## config.mk

```make
export PLATFORM = ihp-sg13g2
export DESIGN_NAME = rom_fetch_ctrl
export DESIGN_NICKNAME = d
export VERILOG_FILES = /design/src/rtl/fetch_pkg.sv /design/src/rtl/rom_fetch_ctrl.sv
export SDC_FILE = /design/constraint.sdc
export NUM_CORES = 1
export LEC_CHECK = 0
export BUFFER_PORTS_ARGS = -buffer_cell sg13g2_buf_2
export CAP_MARGIN = 20
export CORE_UTILIZATION = 31
export CTS_BUF_LIST = sg13g2_buf_4
export DETAILED_ROUTE_END_ITERATION = 10
export SETUP_SLACK_MARGIN = 0.15
export SLEW_MARGIN = 20
export SYNTH_ARGS = -nofsm -noshare
export SYNTH_HDL_FRONTEND = slang
export SYNTH_SLANG_ARGS = --single-unit
```

## constraint.sdc

```tcl
create_clock -name clk -period 1 [get_ports clk]
set_input_delay 0.05 -clock clk [delete_from_list [all_inputs] [get_ports clk]]
set_output_delay 0.05 -clock clk [all_outputs]
set_load 0.03 [all_outputs]
```

## src/rtl/fetch_pkg.sv

```systemverilog
// Shared defaults and state encoding for the instruction fetch controller.
// States are plain constants so legacy code can compare against raw codes.
package fetch_pkg;

  localparam int DEF_ADDR_W = 10;
  localparam int DEF_DATA_W = 10;
  localparam logic [9:0] DEF_HALT_WORD = 10'b0010000010;

  typedef logic [1:0] state_t;

  localparam state_t ST_IDLE  = 2'b00;
  localparam state_t ST_FETCH = 2'b01;
  localparam state_t ST_HALT  = 2'b10;

endpackage

```

## src/rtl/rom_fetch_ctrl.sv

```systemverilog
// Sequential fetch unit driving an external combinational-read instruction ROM.
// The PC is presented directly as the ROM address; the read word is captured one cycle later.
module rom_fetch_ctrl
  import fetch_pkg::*;
#(
  parameter int                ADDR_W    = DEF_ADDR_W,
  parameter int                DATA_W    = DEF_DATA_W,
  parameter logic [DATA_W-1:0] HALT_WORD = DATA_W'(DEF_HALT_WORD)
) (
  input  logic              clk,
  input  logic              reset,
  input  logic              start,
  input  logic [ADDR_W-1:0] start_addr,
  input  logic              stall,
  input  logic              redirect_valid,
  input  logic [ADDR_W-1:0] redirect_addr,
  output logic [ADDR_W-1:0] rom_addr,
  input  logic [DATA_W-1:0] rom_data,
  output logic [DATA_W-1:0] instr,
  output logic              instr_valid,
  output logic [ADDR_W-1:0] instr_addr,
  output logic [ADDR_W-1:0] pc,
  output logic              halted
);

  state_t            state_r;
  logic [ADDR_W-1:0] pc_r;
  logic [DATA_W-1:0] instr_r;
  logic [ADDR_W-1:0] instr_addr_r;
  logic              instr_valid_r;
  logic              halted_r;

  // Fetch state machine with PC and instruction registers.
  always_ff @(posedge clk or posedge reset) begin
    if (reset) begin
      state_r       <= ST_IDLE;
      pc_r          <= '0;
      instr_r       <= '0;
      instr_addr_r  <= '0;
      instr_valid_r <= 1'b0;
      halted_r      <= 1'b0;
    end else begin
      case (state_r)
        ST_IDLE: begin
          instr_valid_r <= 1'b0;
          if (start) begin
            pc_r    <= start_addr;
            state_r <= ST_FETCH;
          end
        end
        ST_FETCH: begin
          // Redirect flushes even a stalled or halting fetch.
          if (redirect_valid) begin
            pc_r          <= redirect_addr;
            instr_valid_r <= 1'b0;
          end else if (!stall) begin
            instr_r       <= rom_data;
            instr_addr_r  <= pc_r;
            instr_valid_r <= 1'b1;
            if (rom_data == HALT_WORD) begin
              state_r  <= ST_HALT;
              halted_r <= 1'b1;
            end else begin
              pc_r <= pc_r + ADDR_W'(1);
            end
          end
        end
        ST_HALT: begin
          instr_valid_r <= 1'b0;
          if (start) begin
            pc_r     <= start_addr;
            halted_r <= 1'b0;
            state_r  <= ST_FETCH;
          end
        end
        default: begin
          state_r       <= ST_IDLE;
          instr_valid_r <= 1'b0;
          halted_r      <= 1'b0;
        end
      endcase
    end
  end

  assign rom_addr    = pc_r;
  assign pc          = pc_r;
  assign instr       = instr_r;
  assign instr_addr  = instr_addr_r;
  assign instr_valid = instr_valid_r;
  assign halted      = halted_r;

endmodule

```

==> results.sh, run 1 <==
export IMPL_outcome="completed"
export IMPL_relSlewSlack_pct=90.7
export IMPL_start_util_pct=32.2
export IMPL_rsz0062_at_grt="true"
export IMPL_clock_sinks=34
export IMPL_gp_congestion=0.479
export IMPL_synth_top_cell_area_share_pct=52.3
export IMPL_avgSynthCellArea_um2=18.3
export IMPL_nFillCells=604
export IMPL_hold_viol_final=0
export IMPL_synth_top_flop_cell="dfrbpq_1"
export IMPL_drv_fanout=0
export IMPL_dr_total_vias=1549
export IMPL_synth_most_common_cell="dfrbpq_1"
export IMPL_power_total_uw=4510
export IMPL_io_buffer_count=76
export IMPL_grt_max_degree=9
export IMPL_p_sw_share_pct=28.7
export IMPL_drtAntennaViolNets=0
export IMPL_drv_slew=0
export IMPL_p_per_area_nw_per_um2=1010
export IMPL_metal3_length_um=3150
export IMPL_p_leak_uw=0.370
export IMPL_layout_min_cycle_time_ns=0.986
export IMPL_fp_coreArea_um2=9910
export IMPL_power_frac_clock_pct=15.5
export IMPL_final_util_pct=45.1
export IMPL_routedWlPerCell_um=26.2
export IMPL_cts_root_buffer="buf_4"
export IMPL_dp_hpwl_um=6190
export IMPL_critPathKind="reg -> reg"
export IMPL_cts_hold_buf=0
export IMPL_synth_cells=174
export IMPL_vdd_drop_max_mv=8.38
export IMPL_drt_metal2_wl_um=4430
export IMPL_worst_ep_arrival_time_ns=1.10
export IMPL_maxCapViolCount=0
export IMPL_ios=77
export IMPL_clockBufferDepth=2
export IMPL_finalCritPeriodShare_pct=98.6
export IMPL_dr_pass1_iters=4
export IMPL_cts_max_level=3
export IMPL_area_growth_pct=40.2
export IMPL_switching_power_uw=1290
export IMPL_ys_warn_count=1
export IMPL_cts_buffers=9
export IMPL_synth_area_leader_cell="dfrbpq_1"
export IMPL_synthTopCellsByCount="dfrbpq_1 (34), o21ai_1 (21), mux2_1 (20)"
export IMPL_pwr_share_seq_pct=53.3
export IMPL_p_int_uw=3210
export IMPL_finalSetupViolCount=0
export IMPL_drc_errors=0
export IMPL_combPwrFrac_pct=31.3
export IMPL_die_h_um=136
export IMPL_dpl_instance_area_um2=4030
export IMPL_vias_per_cell=5.27
export IMPL_overflow=0
export IMPL_syn_area_um2=3190
export IMPL_multi_input_comb_area_um2=1320
export IMPL_path_clk_slew_ns=0.05
export IMPL_num_antenna_cells=0
export IMPL_cp_end_kind="register"
export IMPL_synth_nets=209
export IMPL_cts_tree="built"
export IMPL_ys_ff_latch=34
export IMPL_grtUsageTotal_pct=5.79
export IMPL_cp_start_kind="register"
export IMPL_ys_seq_area_share_pct=52.3
export IMPL_rows=26
export IMPL_dieArea_um2=18600
export IMPL_tightest_slew_ns=0.233
export IMPL_grt_first_pass_wirelength_um=11400
export IMPL_crit_path_max_fanout=4
export IMPL_clkLatencyLatePin_ns=0.23
export IMPL_drive_above_1_share_pct=40.1
export IMPL_antenna_found_initial=0
export IMPL_metal4_length_um=133
export IMPL_skew_ns=0.00894
export IMPL_synth_area_leaders="dfrbpq_1 (52%), mux2_1 (11%), o21ai_1 (6.0%)"
export IMPL_grt_pass1_vias=1638
export IMPL_synth_distinct_cells=28
export IMPL_nNetsFinal=324
export IMPL_timing_fmax_ghz=1.01
export IMPL_nWellTaps=0
export IMPL_postLayoutCellArea_um2=4470
export IMPL_drt_wl_total_um=7710
export IMPL_drt_initial_drc_count=75
export IMPL_seqCellArea_um2=1680
export IMPL_worstPathRequired_ns=1.11
export IMPL_hp_class="in -> reg"
export IMPL_die_x_um=136
cell families after synthesis:
| kind of cell | count (synthesis) | share of synthesized area [%] |
|---|---|---|
| simple gates | 54 | 16.6 |
| compound gates | 39 | 12.7 |
| flops | 34 | 52.3 |
| mux | 20 | 11.4 |
| buf+inv | 27 | 7.00 |
area by class of cell:
| cell class | instances | area share (%) |
|---|---|---|
| Multi-Input combinational cell | 113 | 29.4 |
| Clock inverter | 7 | 0.853 |
| Clock buffer | 9 | 2.92 |
| Sequential cell | 34 | 37.5 |
| Inverter | 9 | 1.10 |
| Timing Repair Buffer | 122 | 28.1 |
per-stage QoR:
stage                     cells  worst slack (ns)  TNS, ns  hold WS, ns
final                       294            0.0136        0       0.0160
after floorplan             174          -0.00708  -0.0283        0.125
after detailed placement    270           -0.0572   -0.640        0.240
after CTS                   292            0.0172        0     0.000434
after global placement      270           -0.0705   -0.765        0.243
after global routing        294           -0.0653   -0.439      0.00374
per-layer routing:
metal / share of wire [%] / GRT usage (%) / vias up
Metal1: - / - / 866
Metal2: 57 / 15.3 / 662
Metal3: 41 / 8.64 / 21
Metal5: 0 / 0 / -
Metal4: 1.7 / 0 / 0
state kept, by name (all words and copies together), names as in the netlist:
register,cells
state_r,2
pc,10
halted,1
instr,10
instr_addr,10
instr_valid,1
power groups by stage:
stage	logic (uW)	clock network, uW	registers (uW)
after floorplan	507	0	2750
after global placement	1330	0	2410
after detailed placement	1340	0	2420
after CTS	1410	710	2400
after global routing	1520	771	2440
final	1410	697	2400
final timing paths:
check | from | endpoint | slack, ns | cells after the start
worst max-delay path | state_r[0] | pc[9] | 0.01 | 6
worst min-delay path | stall | instr_valid | 0.02 | 2
worst max register to register | state_r[0] | pc[9] | 0.01 | 6
worst min register to register | instr_valid | instr_valid | 0.31 | 2
max in group asynchronous | reset | instr[0] | 0.62 | 3
min in group asynchronous | reset | pc[6] | 0.28 | 3
worst max-delay path, stage by stage, from the launching register on:
cell	delay [ns]
dfrbpq_2	0.19
nor2b_2	0.14
a22oi_1	0.08
a21o_2	0.19
buf_2	0.11
o21ai_1	0.10
o21ai_1	0.06
cells in the final DEF, fill, tap and decap left out, types with 7 or more instances in the layout:
cell       n
a221oi_1   7
and3_1     7
buf_1     31
buf_2     80
buf_4     11
dfrbpq_1  28
inv_1     16
mux2_1    20
nand2b_1   7
nor2_1    15
o21ai_1   21
timing repair:
action                     4_1_cts  5_1_grt
gates cloned                     0        0
setup buffers                    6        2
pin swaps                        6        6
setup endpoints to repair       29       32
resized for setup               19        6
Power figures use the tool's default switching activity.
==> run 2: changes to the inputs <==
--- a/config.mk
+++ b/config.mk
@@ -5,11 +5,11 @@
 export SDC_FILE = /design/constraint.sdc
 export NUM_CORES = 1
 export LEC_CHECK = 0
-export BUFFER_PORTS_ARGS = -buffer_cell sg13g2_buf_2
 export CAP_MARGIN = 20
 export CORE_UTILIZATION = 31
 export CTS_BUF_LIST = sg13g2_buf_4
 export DETAILED_ROUTE_END_ITERATION = 10
+export DONT_BUFFER_PORTS = 1
 export SETUP_SLACK_MARGIN = 0.15
 export SLEW_MARGIN = 20
 export SYNTH_ARGS = -nofsm -noshare
==> results.sh, run 2 (synthesized netlist as in run 1, its figures left out) <==
export IMPL_ios=77
export IMPL_grtUsageTotal_pct=5.62
export IMPL_finalCritPeriodShare_pct=96.7
export IMPL_cts_tree="built"
export IMPL_hp_class="in -> reg"
export IMPL_final_cell_mix="dfrbpq_1 (29), buf_1 (28), o21ai_1 (21)"
export IMPL_final_common_cell="dfrbpq_1"
export IMPL_drc_errors=0
export IMPL_dr_pass1_iters=4
export IMPL_relSlewSlack_pct=85.5
export IMPL_drtAntennaViolNets=0
export IMPL_finalSetupTns_ns=0
export IMPL_io_buffer_count=0
export IMPL_die_h_um=136
export IMPL_cts_root_buffer="buf_4"
export IMPL_drv_slew=0
export IMPL_antenna_found_initial=0
export IMPL_drt_wl_total_um=7320
export IMPL_die_x_um=136
export IMPL_vias_per_cell=5.94
export IMPL_gp_congestion=0.479
export IMPL_dpl_instance_area_um2=3380
export IMPL_dp_hpwl_um=5460
export IMPL_rsz0062_at_grt="true"
export IMPL_nWellTaps=0
export IMPL_vdd_drop_max_mv=7.13
export IMPL_p_per_area_nw_per_um2=1040
export IMPL_grt_pass1_vias=1536
export IMPL_postLayoutCellArea_um2=4080
export IMPL_clockBufferDepth=2
export IMPL_cp_slowest_cell="dfrbpq_2"
export IMPL_rows=26
export IMPL_cts_buffers=9
export IMPL_max_stage_delay_ns=0.19
export IMPL_drive_above_1_share_pct=21.1
export IMPL_nNetsFinal=272
export IMPL_overflow=0
export IMPL_timing_fmax_ghz=1.03
export IMPL_drv_fanout=0
export IMPL_tightest_slew_ns=0.365
export IMPL_maxCapViolCount=0
export IMPL_cp_end_kind="register"
export IMPL_dieArea_um2=18600
export IMPL_cts_max_level=3
export IMPL_num_antenna_cells=0
export IMPL_worstPathRequired_ns=1.10
export IMPL_path_clk_slew_ns=0.04
export IMPL_worst_ep_arrival_time_ns=1.06
export IMPL_skew_ns=0.00758
export IMPL_crit_path_cell_trace="nor2b_2, a22oi_1, a21o_2, buf_8, buf_1, o21ai_1"
export IMPL_crit_path_max_fanout=6
export IMPL_hold_viol_final=0
export IMPL_p_leak_uw=0.392
export IMPL_clkLatencyLatePin_ns=0.23
export IMPL_finalSetupViolCount=0
export IMPL_outcome="completed"
export IMPL_grt_first_pass_wirelength_um=10900
export IMPL_area_growth_pct=28.1
export IMPL_start_util_pct=32.2
export IMPL_drt_initial_drc_count=70
export IMPL_fp_coreArea_um2=9910
export IMPL_grt_max_degree=18
export IMPL_nFillCells=607
export IMPL_clock_sinks=34
export IMPL_routedWlPerCell_um=30.2
export IMPL_critPathKind="reg -> reg"
export IMPL_dr_total_vias=1437
export IMPL_cp_start_kind="register"
export IMPL_layout_min_cycle_time_ns=0.967
==> run 2: changes by cell type in the layout (fill, tap and decap cells not counted), sizes merged <==
cell         previous run  this run
dlygate4sd3             0        19
buf                   131        60
==> run 2: where the power goes <==
group | total (uW) | internal [uW] | switching (uW)
Combinational | 896 | 394 | 502
Sequential | 2650 | 2280 | 368
Clock | 692 | 350 | 342
==> run 2: per-layer routing <==
| layer | wire [um] | part of all wire (%) | track usage [%] | vias up |
|---|---|---|---|---|
| Metal5 | 0 | 0 | 0 | - |
| Metal4 | 167 | 2.3 | 0.255 | 0 |
| Metal3 | 3090 | 42 | 8.68 | 29 |
| Metal2 | 4060 | 55 | 14.2 | 646 |
| Metal1 | - | - | - | 762 |
==> run 2: area by class of cell <==
| type | count | area [um^2] | share of cell area, % |
|---|---|---|---|
| sequential | 34 | 1670 | 41.0 |
| multi-input combinational | 113 | 1320 | 32.4 |
| timing repair buffer | 70 | 865 | 21.2 |
| clock buffer | 9 | 131 | 3.20 |
| inverter | 9 | 49.0 | 1.20 |
| clock inverter | 7 | 38.1 | 0.934 |
==> run 2: per-stage QoR <==
step                util [%]  power, uW  hold WS (ns)  worst slack (ns)  instances
floorplan                  -       3250         0.125          -0.00708        174
finish                  41.2       4240        0.0217            0.0330        242
detailed placement      34.1       3440         0.130           -0.0136        192
CTS                     40.1       4230      0.000337            0.0159        236
global placement        34.1       3430         0.130            0.0106        192
global route            41.2       4440       0.00326           -0.0719        242
==> run 2: what timing repair did <==
action / 4_1_cts / 5_1_grt
pin swaps: 4 / 7
endpoints found under the setup margin: 30 / 36
gates resized for setup: 10 / 13
setup buffers: 10 / 5
hold endpoints to repair: 19 / 1
hold buffers: 18 / 1
==> run 2: critical path, delay by kind of cell (launching register included) <==
family / cells / cell delay, ns
and+or+nand+nor: 1 / 0.14
buffers and inverters: 2 / 0.17
DFF: 1 / 0.19
AOI/OAI and AO/OA: 3 / 0.33
==> run 2: path summary, 6_finish.rpt <==
| kind | startpoint | endpoint | slack (ns) | depth (start not counted) |
|---|---|---|---|---|
| worst max register to register | state_r[0] | pc[6] | 0.03 | 6 |
| worst max-delay path | state_r[0] | pc[6] | 0.03 | 6 |
| worst min-delay path | start_addr[6] | pc[6] | 0.02 | 2 |
| min in group asynchronous | reset | instr[4] | 0.09 | 1 |
| worst min register to register | pc[9] | pc[9] | 0.34 | 2 |
| max in group asynchronous | reset | instr_valid | 0.59 | 2 |
==> run 3: changes to the inputs <==
--- a/config.mk
+++ b/config.mk
@@ -10,6 +10,7 @@
 export CTS_BUF_LIST = sg13g2_buf_4
 export DETAILED_ROUTE_END_ITERATION = 10
 export DONT_BUFFER_PORTS = 1
+export REMOVE_ABC_BUFFERS = 1
 export SETUP_SLACK_MARGIN = 0.15
 export SLEW_MARGIN = 20
 export SYNTH_ARGS = -nofsm -noshare
==> results.sh, run 3 (synthesized netlist as in run 1, its figures left out) <==
export IMPL_hp_class="in -> reg"
export IMPL_overflow=0
export IMPL_hold_viol_final=0
export IMPL_grt_pass1_vias=1479
export IMPL_violations="setup timing"
export IMPL_hold_depth=3
export IMPL_whs_ns=0.0110
export IMPL_critPathKind="reg -> reg"
export IMPL_area_growth_pct=28.7
export IMPL_setup_ws_ns=-0.00213
export IMPL_drv_fanout=0
export IMPL_cts_tree="built"
export IMPL_worst_ep_arrival_time_ns=1.11
export IMPL_r2r_start="state_r[0]"
export IMPL_nFillCells=599
export IMPL_clockBufferDepth=2
export IMPL_reg2reg_slack_ns=-0.002
export IMPL_reg2reg_to="pc[5]"
export IMPL_cp_num_buf_inv=4
export IMPL_p_sw_share_pct=28.5
export IMPL_die_h_um=136
export IMPL_cp_top_family="buffers and inverters"
export IMPL_dr_total_vias=1450
export IMPL_vias_per_cell=6.02
export IMPL_power_frac_clock_pct=16.5
export IMPL_io_buffer_count=0
export IMPL_path_clk_slew_ns=0.04
export IMPL_ios=77
export IMPL_nWellTaps=0
export IMPL_routedWlPerCell_um=30.4
export IMPL_rr_worst_depth=8
export IMPL_final_util_pct=41.4
export IMPL_hold_start="start_addr[1]"
export IMPL_clock_sinks=34
export IMPL_grt_first_pass_wirelength_um=10800
export IMPL_tightest_slew_ns=0.300
export IMPL_outcome="complete, but fails checks"
export IMPL_drc_errors=0
export IMPL_relSlewSlack_pct=88.0
export IMPL_max_stage_delay_ns=0.19
export IMPL_crit_path_max_fanout=7
export IMPL_cts_root_buffer="buf_4"
export IMPL_clkLatencyLatePin_ns=0.23
export IMPL_maxCapViolCount=0
export IMPL_min_to="pc[1]"
export IMPL_finalCritPeriodShare_pct=100
export IMPL_switching_power_uw=1200
export IMPL_final_common_cell="dfrbpq_1"
export IMPL_p_int_uw=3010
export IMPL_rsz0062_at_grt="true"
export IMPL_layout_min_cycle_time_ns=1.00
export IMPL_nNetsFinal=272
export IMPL_cts_max_level=3
export IMPL_die_x_um=136
export IMPL_vdd_drop_max_mv=4.75
export IMPL_drv_slew=0
export IMPL_grt_max_degree=18
export IMPL_drive_above_1_share_pct=22.0
export IMPL_antenna_found_initial=0
export IMPL_cp_start_kind="register"
export IMPL_combPwrFrac_pct=20.8
export IMPL_rows=26
export IMPL_drt_wl_total_um=7330
export IMPL_p_per_area_nw_per_um2=1030
export IMPL_pwr_share_seq_pct=62.8
export IMPL_fp_coreArea_um2=9910
export IMPL_final_cell_mix="dfrbpq_1 (30), buf_1 (25), o21ai_1 (21)"
export IMPL_num_antenna_cells=0
export IMPL_start_util_pct=32.2
export IMPL_cp_slowest_cell="dfrbpq_2"
export IMPL_p_leak_uw=0.393
export IMPL_cp_end_kind="register"
export IMPL_finalSetupViolCount=1
export IMPL_drt_initial_drc_count=89
export IMPL_grtUsageTotal_pct=5.64
export IMPL_dieArea_um2=18600
export IMPL_timing_fmax_ghz=0.998
export IMPL_drtAntennaViolNets=0
export IMPL_preCtsSetupSlack_ns=-0.0619
export IMPL_gp_congestion=0.493
export IMPL_dp_hpwl_um=5500
export IMPL_worstPathRequired_ns=1.11
export IMPL_dr_pass1_iters=4
export IMPL_crit_path_cell_trace="buf_1, buf_2, inv_2, a22oi_1, a21o_2, buf_8, nor3_2, nand2b_1"
export IMPL_skew_ns=0.00262
export IMPL_cts_buffers=9
run 3: changes by cell type in the layout (fill, tap and decap cells not counted), moves of 2 or more:
cell | before | now
buf_1 | 28 | 25
inv_1 | 16 | 14
buf_2 | 10 | 14
buf_4 | 14 | 12
run 3: power by group through the flow:
| stage | Sequential [uW] | Clock [uW] | Combinational (uW) |
|---|---|---|---|
| floorplan | 2830 | 0 | 330 |
| global route | 2690 | 788 | 966 |
| detailed placement | 2680 | 0 | 737 |
| finish | 2650 | 694 | 876 |
| global placement | 2680 | 0 | 730 |
| CTS | 2660 | 717 | 847 |
run 3: area by class of cell:
cell class,count,area [um^2],area share [%]
flip-flops and latches,34,1670,40.8
inverters,9,50.8,1.24
clock buffers,9,131,3.19
multi-input cells,113,1320,32.3
clock inverters,6,32.7,0.796
repair buffers,70,889,21.7
run 3: timing repair:
item,CTS,global route
hold buffers,20,0
setup buffers,9,5
cloned,0,0
gates resized for setup,19,13
endpoints found under the hold margin,19,0
endpoints found under the setup margin,31,33
pin swaps,12,8
run 3: worst reg2reg max path, delay by kind of cell (launching register included):
family                 cells  stage delay (ns)
buffers and inverters      4             0.29
AO/OA/AOI/OAI              2             0.25
flip-flops                 1             0.19
AND/OR/NAND/NOR            2             0.16
run 3: metal layers:
metal / vias up / wire [um] / GRT usage (%)
Metal1: 762 / - / -
Metal5: - / 0 / 0
Metal2: 659 / 3960 / 14.2
Metal3: 29 / 3200 / 8.99
Metal4: 0 / 163 / 0
run 3: per-stage QoR:
stage / total power, uW / instance area [um^2] / instances / TNS, ns
final: 4220 / 4100 / 241 / -0.00213
after CTS: 4220 / 3990 / 236 / 0
after global routing: 4440 / 4100 / 241 / -1.03
after detailed placement: 3410 / 3340 / 192 / -0.809
after floorplan: 3160 / 3010 / 156 / -15.61
after global placement: 3410 / 3340 / 192 / -0.00517
run 3: worst max path at each step:
stage / start / end / slack, ns / cells after the start
after floorplan: state_r[0] / instr[0] / -0.71 / 4
after global placement: state_r[0] / pc[6] / -0.005 / 7
after detailed placement: state_r[0] / instr[8] / -0.06 / 6
after CTS: pc[1] / pc[6] / 0.02 / 6
after global routing: state_r[0] / pc[6] / -0.08 / 7
final: state_r[0] / pc[5] / -0.002 / 8
